### config.mk
export PLATFORM = ihp-sg13g2
export DESIGN_NAME = branch_resolve_flat
export DESIGN_NICKNAME = d
export VERILOG_FILES = /design/src/rtl/branch_resolve_if.sv /design/src/rtl/branch_resolve.sv /design/src/flat_wrapper.sv
export SDC_FILE = /design/constraint.sdc
export NUM_CORES = 1
export LEC_CHECK = 0
export BUFFER_PORTS_ARGS = -buffer_cell sg13g2_buf_2
export CAP_MARGIN = 10
export CORE_UTILIZATION = 35
export DETAILED_ROUTE_END_ITERATION = 12
export PLACE_DENSITY = 0.67
export SYNTH_ARGS = -nofsm -noshare
export SYNTH_HDL_FRONTEND = slang
export SYNTH_SLANG_ARGS = --single-unit
### constraint.sdc
create_clock -name clk -period 8.6 [get_ports clk]
set_input_delay 1.29 -clock clk [delete_from_list [all_inputs] [get_ports clk]]
set_output_delay 1.29 -clock clk [all_outputs]
set_load 0.01 [all_outputs]
### src/rtl/branch_resolve_if.sv
// rtl/branch_resolve_if.sv - execute-stage branch resolution handshake and result bundle
interface branch_resolve_if #(
  parameter int CNT_WIDTH = 32
);
  logic                 stall_in;
  logic                 invalidate_in;
  logic                 valid_in;
  logic [31:0]          pc_in;
  logic [31:0]          imm_in;
  logic [31:0]          rs1_in;
  logic                 is_branch;
  logic                 is_jal;
  logic                 is_jalr;
  logic                 cmp_result;
  logic                 valid_out;
  logic [31:0]          link_out;
  logic                 redirect_valid;
  logic [31:0]          redirect_pc;
  logic                 misaligned_out;
  logic [CNT_WIDTH-1:0] branch_count;
  logic [CNT_WIDTH-1:0] taken_count;

  modport master (
    output stall_in, invalidate_in, valid_in, pc_in, imm_in, rs1_in,
           is_branch, is_jal, is_jalr, cmp_result,
    input  valid_out, link_out, redirect_valid, redirect_pc, misaligned_out,
           branch_count, taken_count
  );

  modport slave (
    input  stall_in, invalidate_in, valid_in, pc_in, imm_in, rs1_in,
           is_branch, is_jal, is_jalr, cmp_result,
    output valid_out, link_out, redirect_valid, redirect_pc, misaligned_out,
           branch_count, taken_count
  );
endinterface

### src/rtl/branch_resolve.sv
// rtl/branch_resolve.sv - taken/target resolution, one-cycle fetch redirect, wrong-path shadow drop
module branch_resolve #(
  parameter int SHADOW    = 1,
  parameter int CNT_WIDTH = 32
) (
  input  logic           clk,
  input  logic           reset,
  branch_resolve_if.slave br_if
);
  localparam logic [1:0]           SHADOW_LOAD = 2'(SHADOW);
  localparam logic [CNT_WIDTH-1:0] CNT_ONE     = {{(CNT_WIDTH-1){1'b0}}, 1'b1};

  logic                 r_valid;
  logic [31:0]          r_link;
  logic                 r_redirect;
  logic [31:0]          r_redirect_pc;
  logic                 r_misaligned;
  logic [1:0]           r_shadow;
  logic [CNT_WIDTH-1:0] r_branch_cnt;
  logic [CNT_WIDTH-1:0] r_taken_cnt;

  logic        w_accept;
  logic        w_taken;
  logic        w_br_taken;
  logic [31:0] w_sum;
  logic [31:0] w_target;
  logic        w_misaligned;
  logic        w_redirect;

  assign w_accept   = br_if.valid_in & ~br_if.stall_in & ~br_if.invalidate_in & (r_shadow == 2'd0);
  assign w_br_taken = br_if.is_branch & br_if.cmp_result;
  assign w_taken    = br_if.is_jal | br_if.is_jalr | w_br_taken;
  assign w_sum      = (br_if.is_jalr ? br_if.rs1_in : br_if.pc_in) + br_if.imm_in;
  // jalr clears bit0 before the alignment check, so only bit1 can flag misalignment
  assign w_target     = {w_sum[31:1], w_sum[0] & ~br_if.is_jalr};
  assign w_misaligned = w_taken & w_target[1];
  assign w_redirect   = w_taken & ~w_misaligned;

  always_ff @(posedge clk or posedge reset) begin
    if (reset) begin
      r_valid       <= 1'b0;
      r_link        <= 32'd0;
      r_redirect    <= 1'b0;
      r_redirect_pc <= 32'd0;
      r_misaligned  <= 1'b0;
      r_shadow      <= 2'd0;
      r_branch_cnt  <= '0;
      r_taken_cnt   <= '0;
    end else begin
      r_redirect <= 1'b0;
      if (br_if.invalidate_in) begin
        r_valid      <= 1'b0;
        r_misaligned <= 1'b0;
        r_shadow     <= 2'd0;
      end else if (w_accept) begin
        r_valid      <= 1'b1;
        r_link       <= br_if.pc_in + 32'd4;
        r_misaligned <= w_misaligned;
        if (w_redirect) begin
          r_redirect    <= 1'b1;
          r_redirect_pc <= w_target;
          r_shadow      <= SHADOW_LOAD;
        end
        if (br_if.is_branch) r_branch_cnt <= r_branch_cnt + CNT_ONE;
        if (w_br_taken)      r_taken_cnt  <= r_taken_cnt + CNT_ONE;
      end else begin
        if (!br_if.stall_in) begin
          r_valid      <= 1'b0;
          r_misaligned <= 1'b0;
        end
        // shadow runs down even while stalled
        if (r_shadow != 2'd0) r_shadow <= r_shadow - 2'd1;
      end
    end
  end

  assign br_if.valid_out      = r_valid;
  assign br_if.link_out       = r_link;
  assign br_if.redirect_valid = r_redirect;
  assign br_if.redirect_pc    = r_redirect_pc;
  assign br_if.misaligned_out = r_misaligned;
  assign br_if.branch_count   = r_branch_cnt;
  assign br_if.taken_count    = r_taken_cnt;
endmodule

### src/flat_wrapper.sv
// flat-port wrapper written by rule: the top's interface ports become plain ports
module branch_resolve_flat 
#(
  parameter int SHADOW    = 1,
  parameter int CNT_WIDTH = 32
)
  (clk, reset, br_if_stall_in, br_if_invalidate_in, br_if_valid_in, br_if_pc_in, br_if_imm_in, br_if_rs1_in, br_if_is_branch, br_if_is_jal, br_if_is_jalr, br_if_cmp_result, br_if_valid_out, br_if_link_out, br_if_redirect_valid, br_if_redirect_pc, br_if_misaligned_out, br_if_branch_count, br_if_taken_count);
  branch_resolve_if #(.CNT_WIDTH(CNT_WIDTH)) br_if_i ();
  input  logic clk;
  input  logic reset;
  input wire logic [$bits(br_if_i.stall_in)-1:0] br_if_stall_in;
  input wire logic [$bits(br_if_i.invalidate_in)-1:0] br_if_invalidate_in;
  input wire logic [$bits(br_if_i.valid_in)-1:0] br_if_valid_in;
  input wire logic [$bits(br_if_i.pc_in)-1:0] br_if_pc_in;
  input wire logic [$bits(br_if_i.imm_in)-1:0] br_if_imm_in;
  input wire logic [$bits(br_if_i.rs1_in)-1:0] br_if_rs1_in;
  input wire logic [$bits(br_if_i.is_branch)-1:0] br_if_is_branch;
  input wire logic [$bits(br_if_i.is_jal)-1:0] br_if_is_jal;
  input wire logic [$bits(br_if_i.is_jalr)-1:0] br_if_is_jalr;
  input wire logic [$bits(br_if_i.cmp_result)-1:0] br_if_cmp_result;
  output wire logic [$bits(br_if_i.valid_out)-1:0] br_if_valid_out;
  output wire logic [$bits(br_if_i.link_out)-1:0] br_if_link_out;
  output wire logic [$bits(br_if_i.redirect_valid)-1:0] br_if_redirect_valid;
  output wire logic [$bits(br_if_i.redirect_pc)-1:0] br_if_redirect_pc;
  output wire logic [$bits(br_if_i.misaligned_out)-1:0] br_if_misaligned_out;
  output wire logic [$bits(br_if_i.branch_count)-1:0] br_if_branch_count;
  output wire logic [$bits(br_if_i.taken_count)-1:0] br_if_taken_count;
  assign br_if_i.stall_in = br_if_stall_in;
  assign br_if_i.invalidate_in = br_if_invalidate_in;
  assign br_if_i.valid_in = br_if_valid_in;
  assign br_if_i.pc_in = br_if_pc_in;
  assign br_if_i.imm_in = br_if_imm_in;
  assign br_if_i.rs1_in = br_if_rs1_in;
  assign br_if_i.is_branch = br_if_is_branch;
  assign br_if_i.is_jal = br_if_is_jal;
  assign br_if_i.is_jalr = br_if_is_jalr;
  assign br_if_i.cmp_result = br_if_cmp_result;
  assign br_if_valid_out = br_if_i.valid_out;
  assign br_if_link_out = br_if_i.link_out;
  assign br_if_redirect_valid = br_if_i.redirect_valid;
  assign br_if_redirect_pc = br_if_i.redirect_pc;
  assign br_if_misaligned_out = br_if_i.misaligned_out;
  assign br_if_branch_count = br_if_i.branch_count;
  assign br_if_taken_count = br_if_i.taken_count;
  branch_resolve #(.SHADOW(SHADOW), .CNT_WIDTH(CNT_WIDTH)) u_core (.clk(clk), .reset(reset), .br_if(br_if_i));
endmodule
==> run summary, run 1 <==
======================================================================================================
Result of the run                                                                         finished with violations
Violated checks                                                                           fanout limit
Maximum vdd ir drop                                                                          0.00176 V
Fraction of power consumed by sequential logic                                                   48.2%
Top post-synthesis cells by area                                                          dfrbpq_1, xnor2_1, nand2_1
CTS tree                                                                                         built
Max-Cap Viols                                                                                        0
Clock power share                                                                                37.6%
Total number of clock tree sinks                                                                   133
TAP cells                                                                                            0
Final setup TNS                                                                                   0 ns
CP Data Required Time                                                                          8.84 ns
Number of buffers inserted to repair setup after CTS                                                 0
Highest achievable clock rate                                                                  261 MHz
Cell with the most instances after synthesis                                                  dfrbpq_1
Final critical path time including I/O delays and setup                                        3.83 ns
Avg Inst Size Synth                                                                         16.6 sq um
Net total in the final layout                                                                     1229
Worst slack, placed                                                                            4.41 ns
Latest clock arrival within the worst-skew pair                                                0.36 ns
#FFs+latches synth                                                                                 133
Number of antenna violations at the first check in global routing                                    0
Arrival time of data at the critical path endpoint                                             4.07 ns
Placed cell area                                                                          0.0159 sq mm
Final hold violations                                                                                0
Net Switching                                                                                 0.435 mW
Total standard cell area after synthesis                                                  0.0138 sq mm
Worst Hold Margin                                                                             0.278 ns
Number of remaining DRC errors                                                                       0
Number of buffers inserted by port buffering                                                       235
Avg Vias per Cell                                                                                 5.76
Cells after DPL                                                                                   1073
Kind of end point of the critical path                                                            flop
Number of clock buffers inserted by TritonCTS                                                       49
Unique cell type count in the Yosys netlist                                                         32
Final number of max-transition violations                                                            0
Clock buffer depth                                                                                   3
Area of combinational cells with multiple inputs                                          0.00672 sq mm
Total I/O pin count                                                                                236
Number of diodes added for antenna fixing                                                            0
Post-Layout Inst Area                                                                     0.0174 sq mm
Largest net degree at the start of global routing                                                   17
Routed Antenna Nets                                                                                  0
Ys Warns                                                                                             1
Clock transition at the register clock pins on the worst setup and hold paths after CTS        0.03 ns
Synth Net Count                                                                                    939
Worst Reg-to-Reg Cells                                                                              14
Worst relative slew slack                                                                        82.8%
Unrepaired setup endpoints after global routing                                                     no
Overall via count from detail_route                                                               6491
Critical Setup Path Class                                                                 primary input to flop
Worst slew pin tran                                                                           0.431 ns
Core Box Area                                                                             0.0390 sq mm
Overflow left after global routing                                                                   0
Dominant cell type by area after synthesis                                                    dfrbpq_1
Hold Buf Count CTS                                                                                   0
Routed length per instance                                                                     27.6 um
Pins over their fanout limit                                                                         1
Post-layout utilization of the core                                                              44.8%
Count of cells along the worst hold path                                                             1
Setup violation total in the final timing report                                                     0
Reported leakage power                                                                         1470 nW
Post-route clock period utilization                                                              44.5%
Area grow syn2layout                                                                             26.3%
HP Class                                                                                  flop to flop
Worst min-delay path startpoint                                                           u_core.br_if.branch_count[31]
Startpoint of the worst setup timing path                                                 br_if_is_jalr
Via count of the first global-routing pass                                                        6816
Std-Cell Rows                                                                                       52
Sum of net half-perimeters after detailed placement                                            25.4 mm
Final weighted congestion in routability-driven placement                                        0.605
Top cell types by occurrence after synthesis                                              dfrbpq_1, nand2_1, xnor2_1
Minimum setup slack in the final design                                                        4.77 ns
Combinational cell fraction of total power                                                       14.1%
Initial detailed-routing violation count                                                           236
Root cell of the clock tree                                                                      buf_8
Post-route insts no fill                                                                          1127
Share of final-layout standard cells stronger than drive strength 1                              26.2%
Setup crit start kind                                                                     primary input
Top FF cell, synth                                                                            dfrbpq_1
Switching Share                                                                                  20.8%
Post-route clock skew                                                                       0.00758 ns
Launch instance of the worst register-to-register path                                    u_core.r_shadow[0]
Routed wire length                                                                             31.2 mm
Critical path peak fanout                                                                            8
Quantity of gates resized following cts                                                              0
Die width                                                                                       234 um
Sequential-to-total area share from yosys stat                                                   47.2%
Fill cell count                                                                                   2321
Sequential cell area                                                                      0.00652 sq mm
Gate count after technology mapping                                                                834
Total design power                                                                             2.09 mW
Starting utilization of the core area                                                            35.4%
Full die area                                                                             0.0546 sq mm
Global-route wire length before repair                                                         46.8 mm
Power Density                                                                              120 mW/mm^2
All-layer global routing usage                                                                   7.45%
H-tree levels                                                                                        5
Die height                                                                                      234 um
P_int                                                                                          1.66 mW
Count of TritonRoute iterations in the first routing pass                                            5
Post-synth top area share                                                                        47.2%
======================================================================================================
flip-flops by register name (all words and copies together) (netlist names):
signal and cells:
u_core.br_if.taken_count 32, u_core.r_shadow 2, u_core.br_if.link_out 32, u_core.br_if.redirect_valid 1, u_core.br_if.branch_count 32, u_core.br_if.valid_out 1, u_core.br_if.redirect_pc 32, u_core.br_if.misaligned_out 1
layout by cell type, fill, tap and decap left out, types with 32 or more instances in the layout:
cell      instances
buf_2           235
dfrbpq_1        133
nand2_1         118
xnor2_1         100
o21ai_1          86
xor2_1           50
buf_1            48
inv_1            41
nand3_1          35
nor2_1           34
buf_8            33
mux2_1           32
power by group through the flow:
stage | logic, mW | registers (mW) | clock network [mW]
2_1_floorplan | 0.137 | 1.03 | 0
3_3_place_gp | 0.296 | 1.01 | 0
3_5_place_dp | 0.299 | 1.02 | 0
4_1_cts | 0.301 | 1.01 | 0.798
5_1_grt | 0.330 | 1.02 | 0.830
6_report | 0.296 | 1.01 | 0.787
final timing paths:
path                                            endpoint  slack (ns)
max                         u_core.br_if.redirect_pc[31]        4.77
min                        u_core.br_if.branch_count[31]        0.28
max reg2reg                 u_core.br_if.taken_count[31]        5.68
min reg2reg                u_core.br_if.branch_count[31]        0.28
max in group asynchronous   u_core.br_if.redirect_pc[16]        6.29
min in group asynchronous   u_core.br_if.branch_count[4]        1.27
critical path: stages:
cell	delay (ns)
buf_2	0.08
buf_1	0.23
buf_1	0.26
buf_1	0.24
mux2_1	0.19
nand3_1	0.10
a21oi_1	0.19
a21oi_1	0.07
nor2_1	0.12
o21ai_1	0.13
a22oi_1	0.26
a22oi_1	0.22
nand4_1	0.10
nand4_1	0.22
a21o_1	0.16
nand3_1	0.05
xnor2_1	0.10
o21ai_1	0.06
cell type report:
class                           count  share of cell area, %
Timing Repair Buffer              283                   14.2
Clock inverter                      5                  0.156
Multi-Input combinational cell    621                   38.5
Sequential cell                   133                   37.3
Clock buffer                       49                   8.62
Inverter                           36                   1.12
logic make-up (layout without fill, tap and decap cells):
group | Yosys count | count (layout) | synth area share [%]
flops | 133 | 133 | 47.2
buf+inv | 80 | 373 | 4.15
xor+xnor | 150 | 150 | 15.8
mux | 32 | 32 | 4.20
compound gates | 141 | 141 | 9.92
simple gates | 298 | 298 | 18.8
layer usage:
metal / track usage (%) / vias to the layer above / wire, um
Metal1: - / 3477 / -
Metal3: 13.1 / 68 / 15000
Metal2: 17.0 / 2946 / 15900
Metal5: 0 / - / 0
Metal4: 0 / 0 / 307
No activity file was read; power rests on OpenSTA's default activity.
==> inputs of run 2 (changes only) <==
--- a/config.mk
+++ b/config.mk
@@ -9,7 +9,7 @@
 export CAP_MARGIN = 10
 export CORE_UTILIZATION = 35
 export DETAILED_ROUTE_END_ITERATION = 12
-export PLACE_DENSITY = 0.67
+export PLACE_DENSITY = 0.69
 export SYNTH_ARGS = -nofsm -noshare
 export SYNTH_HDL_FRONTEND = slang
 export SYNTH_SLANG_ARGS = --single-unit
==> constraint.sdc (replaced) <==
create_clock -name clk -period 3.5 [get_ports clk]
set_input_delay 0.525 -clock clk [delete_from_list [all_inputs] [get_ports clk]]
set_output_delay 0.525 -clock clk [all_outputs]
set_load 0.01 [all_outputs]
==> run summary, run 2 (synthesized netlist as in run 1, its figures left out) <==
======================================================================================================
Launch instance of the worst register-to-register path                                    u_core.r_shadow[0]
Worst relative slew slack                                                                        85.2%   +2.3 points
Most numerous cell on the critical path                                                        nand4_1
Final setup TNS                                                                                   0 ns   unchanged
Capture point of the worst reg-to-reg path                                                u_core.br_if.taken_count[31]
Final number of max-transition violations                                                            0   unchanged
CTS tree                                                                                         built
Unrepaired setup endpoints after global routing                                                     no
Sum of net half-perimeters after detailed placement                                            25.6 mm   +0.73%
Quantity of gates resized following cts                                                              0   unchanged
Arrival time of data at the critical path endpoint                                             3.28 ns   -0.79 ns
Hold EP                                                                                   u_core.br_if.redirect_pc[1]
Highest achievable clock rate                                                                  329 MHz
Via count of the first global-routing pass                                                        6792   -0.35%
Area grow syn2layout                                                                             26.5%
Starting utilization of the core area                                                            35.4%   unchanged
Number of remaining DRC errors                                                                       0   unchanged
Worst min-delay path startpoint                                                           u_core.br_if.redirect_pc[1]
Routed wire length                                                                             31.3 mm   +0.30%
TAP cells                                                                                            0   unchanged
Clock transition at the register clock pins on the worst setup and hold paths after CTS        0.02 ns   about the same
P_int                                                                                          4.07 mW   +150%
H-tree levels                                                                                        5   unchanged
Overflow left after global routing                                                                   0   unchanged
Pins over their fanout limit                                                                         1   unchanged
CP Data Required Time                                                                          3.74 ns   -5.10 ns
Latest clock arrival within the worst-skew pair                                                0.36 ns   about the same
Worst path slowest cell                                                                        nand4_1
Count of TritonRoute iterations in the first routing pass                                            4   -1
Number of clock buffers inserted by TritonCTS                                                       49   unchanged
Share of final-layout standard cells stronger than drive strength 1                              26.2%   about the same
Overall via count from detail_route                                                               6424   -1.0%
Kind of end point of the critical path                                                            flop
Fraction of power consumed by sequential logic                                                   48.3%   about the same
Die height                                                                                      234 um   unchanged
Wire length on Metal3                                                                          15.0 mm   -0.16%
Amount of wire on Metal4 after detailed routing                                                 231 um   -25%
Final hold violations                                                                                0   unchanged
Power Density                                                                              294 mW/mm^2   +150%
Maximum vdd ir drop                                                                          0.00510 V   +190%
Reported leakage power                                                                         1460 nW   -0.24%
Violated checks                                                                           fanout limit
Critical path peak fanout                                                                            8   unchanged
Clock buffer depth                                                                                   3   unchanged
Total number of clock tree sinks                                                                   133   unchanged
Count of cells along the worst hold path                                                             1   unchanged
Global-route wire length before repair                                                         47.5 mm   +1.6%
Setup crit start kind                                                                     primary input
Die width                                                                                       234 um   unchanged
Core Box Area                                                                             0.0390 sq mm   unchanged
Most common library cell in the layout ignoring fill and taps                                    buf_2
Hold Buf Count CTS                                                                                   0   unchanged
Result of the run                                                                         finished with violations
Total I/O pin count                                                                                236   unchanged
All-layer global routing usage                                                                   7.54%   +0.093 points
Net total in the final layout                                                                     1232   +0.24%
Avg Vias per Cell                                                                                 5.68   -1.3%
Highest routed layer                                                                            Metal5
Number of buffers inserted to repair setup after CTS                                                 0   unchanged
HP Class                                                                                  flop to flop
Worst Reg-to-Reg Cells                                                                              14   unchanged
Initial detailed-routing violation count                                                           331   +40%
Critical Setup Path Class                                                                 primary input to flop
Number of diodes added for antenna fixing                                                            0   unchanged
Combinational cell fraction of total power                                                       14.1%   about the same
Fill cell count                                                                                   2334   +0.56%
Top library cells by usage in the layout, fill and taps aside                             buf_2, dfrbpq_1, nand2_1
Delay of the slowest cell on the worst path                                                    0.29 ns   +0.03 ns
Switching Share                                                                                  20.8%   +0.037 points
Std-Cell Rows                                                                                       52   unchanged
Area of combinational cells with multiple inputs                                          0.00672 sq mm   unchanged
Final critical path time including I/O delays and setup                                        3.04 ns
Clock power share                                                                                37.6%   about the same
Final weighted congestion in routability-driven placement                                        0.595   -1.5%
Number of antenna violations at the first check in global routing                                    0   unchanged
Setup violation total in the final timing report                                                     0   unchanged
Net Switching                                                                                  1.07 mW   +150%
Root cell of the clock tree                                                                      buf_8
Post-route clock period utilization                                                              86.8%
Metal2 Routed Length                                                                           16.1 mm   +1.1%
Register-to-register path setup slack                                                          0.62 ns   -5.06 ns
Max-Cap Viols                                                                                        0   unchanged
Worst slew pin tran                                                                           0.372 ns   -0.0583 ns
Sequential cell area                                                                      0.00652 sq mm   unchanged
Post-route clock skew                                                                       0.00595 ns   -0.00164 ns
Number of buffers inserted by port buffering                                                       235   unchanged
Routed length per instance                                                                     27.7 um   about the same
Full die area                                                                             0.0546 sq mm   unchanged
Largest net degree at the start of global routing                                                   17   unchanged
Routed Antenna Nets                                                                                  0   unchanged
Worst Hold Margin                                                                             0.272 ns   -0.00611 ns
CP cell instances                                                                         buf_2 -> and4_1 -> nand4_1 -> nor3_2 -> nand4_1 -> nor2_2 -> and4_1 -> and2_1 -> and4_1 -> nand4_1 -> nor2_2 -> nand4_1 -> nor2_1 -> xor2_1 -> mux2_1
======================================================================================================
## run 2: cell count changes in the layout (fill, tap and decap cells not counted)
cell	delta
buf_1	+2
buf_2	+1
## run 2: critical path, delay by kind of cell
family	cells	cell delay, ns
and+or+nand+nor	12	2.44
xor gates and xnor gates	1	0.12
buffers and inverters	1	0.10
muxes	1	0.09
## run 2: worst max path at each step
stage          slack (ns)  cells after the start                start                           end
6_report             0.46                     15       br_if_pc_in[2]     u_core.br_if.link_out[31]
5_1_grt              0.19                     15       br_if_pc_in[2]     u_core.br_if.link_out[31]
4_1_cts              0.47                     15       br_if_pc_in[2]     u_core.br_if.link_out[31]
3_5_place_dp         0.09                     15       br_if_pc_in[2]     u_core.br_if.link_out[31]
3_3_place_gp         0.15                     15       br_if_pc_in[2]     u_core.br_if.link_out[31]
2_1_floorplan        0.38                     18  br_if_invalidate_in  u_core.br_if.taken_count[31]
## run 2: layout make-up
| type | count | share of cell area (%) |
|---|---|---|
| multi-input combinational | 621 | 38.5 |
| sequential | 133 | 37.3 |
| timing repair buffer | 286 | 14.3 |
| clock buffer | 49 | 8.61 |
| inverter | 36 | 1.12 |
| clock inverter | 5 | 0.156 |
## run 2: through the flow
stage | setup WS [ns] | instance area, sq um | instances | total power, mW | util (%)
CTS | 0.472 | 17500 | 1130 | 5.19 | 44.8
floorplan | 0.378 | 13800 | 834 | 2.87 | -
global placement | 0.146 | 15900 | 1076 | 3.22 | 40.9
detailed placement | 0.0934 | 15900 | 1076 | 3.24 | 40.9
global route | 0.195 | 17500 | 1130 | 5.35 | 44.8
finish | 0.462 | 17500 | 1130 | 5.14 | 44.8
## run 2: power groups by stage
stage                     Combinational (mW)  Sequential, mW  Clock (mW)
final                                  0.725            2.48        1.93
after CTS                              0.737            2.49        1.96
after global placement                 0.723            2.50           0
after global routing                   0.806            2.51        2.04
after detailed placement               0.737            2.50           0
after floorplan                        0.335            2.54           0
## run 2: metal layers
layer	GRT usage, %	up-vias
Metal5	0	-
Metal1	-	3483
Metal4	0	2
Metal3	12.9	76
Metal2	17.7	2863
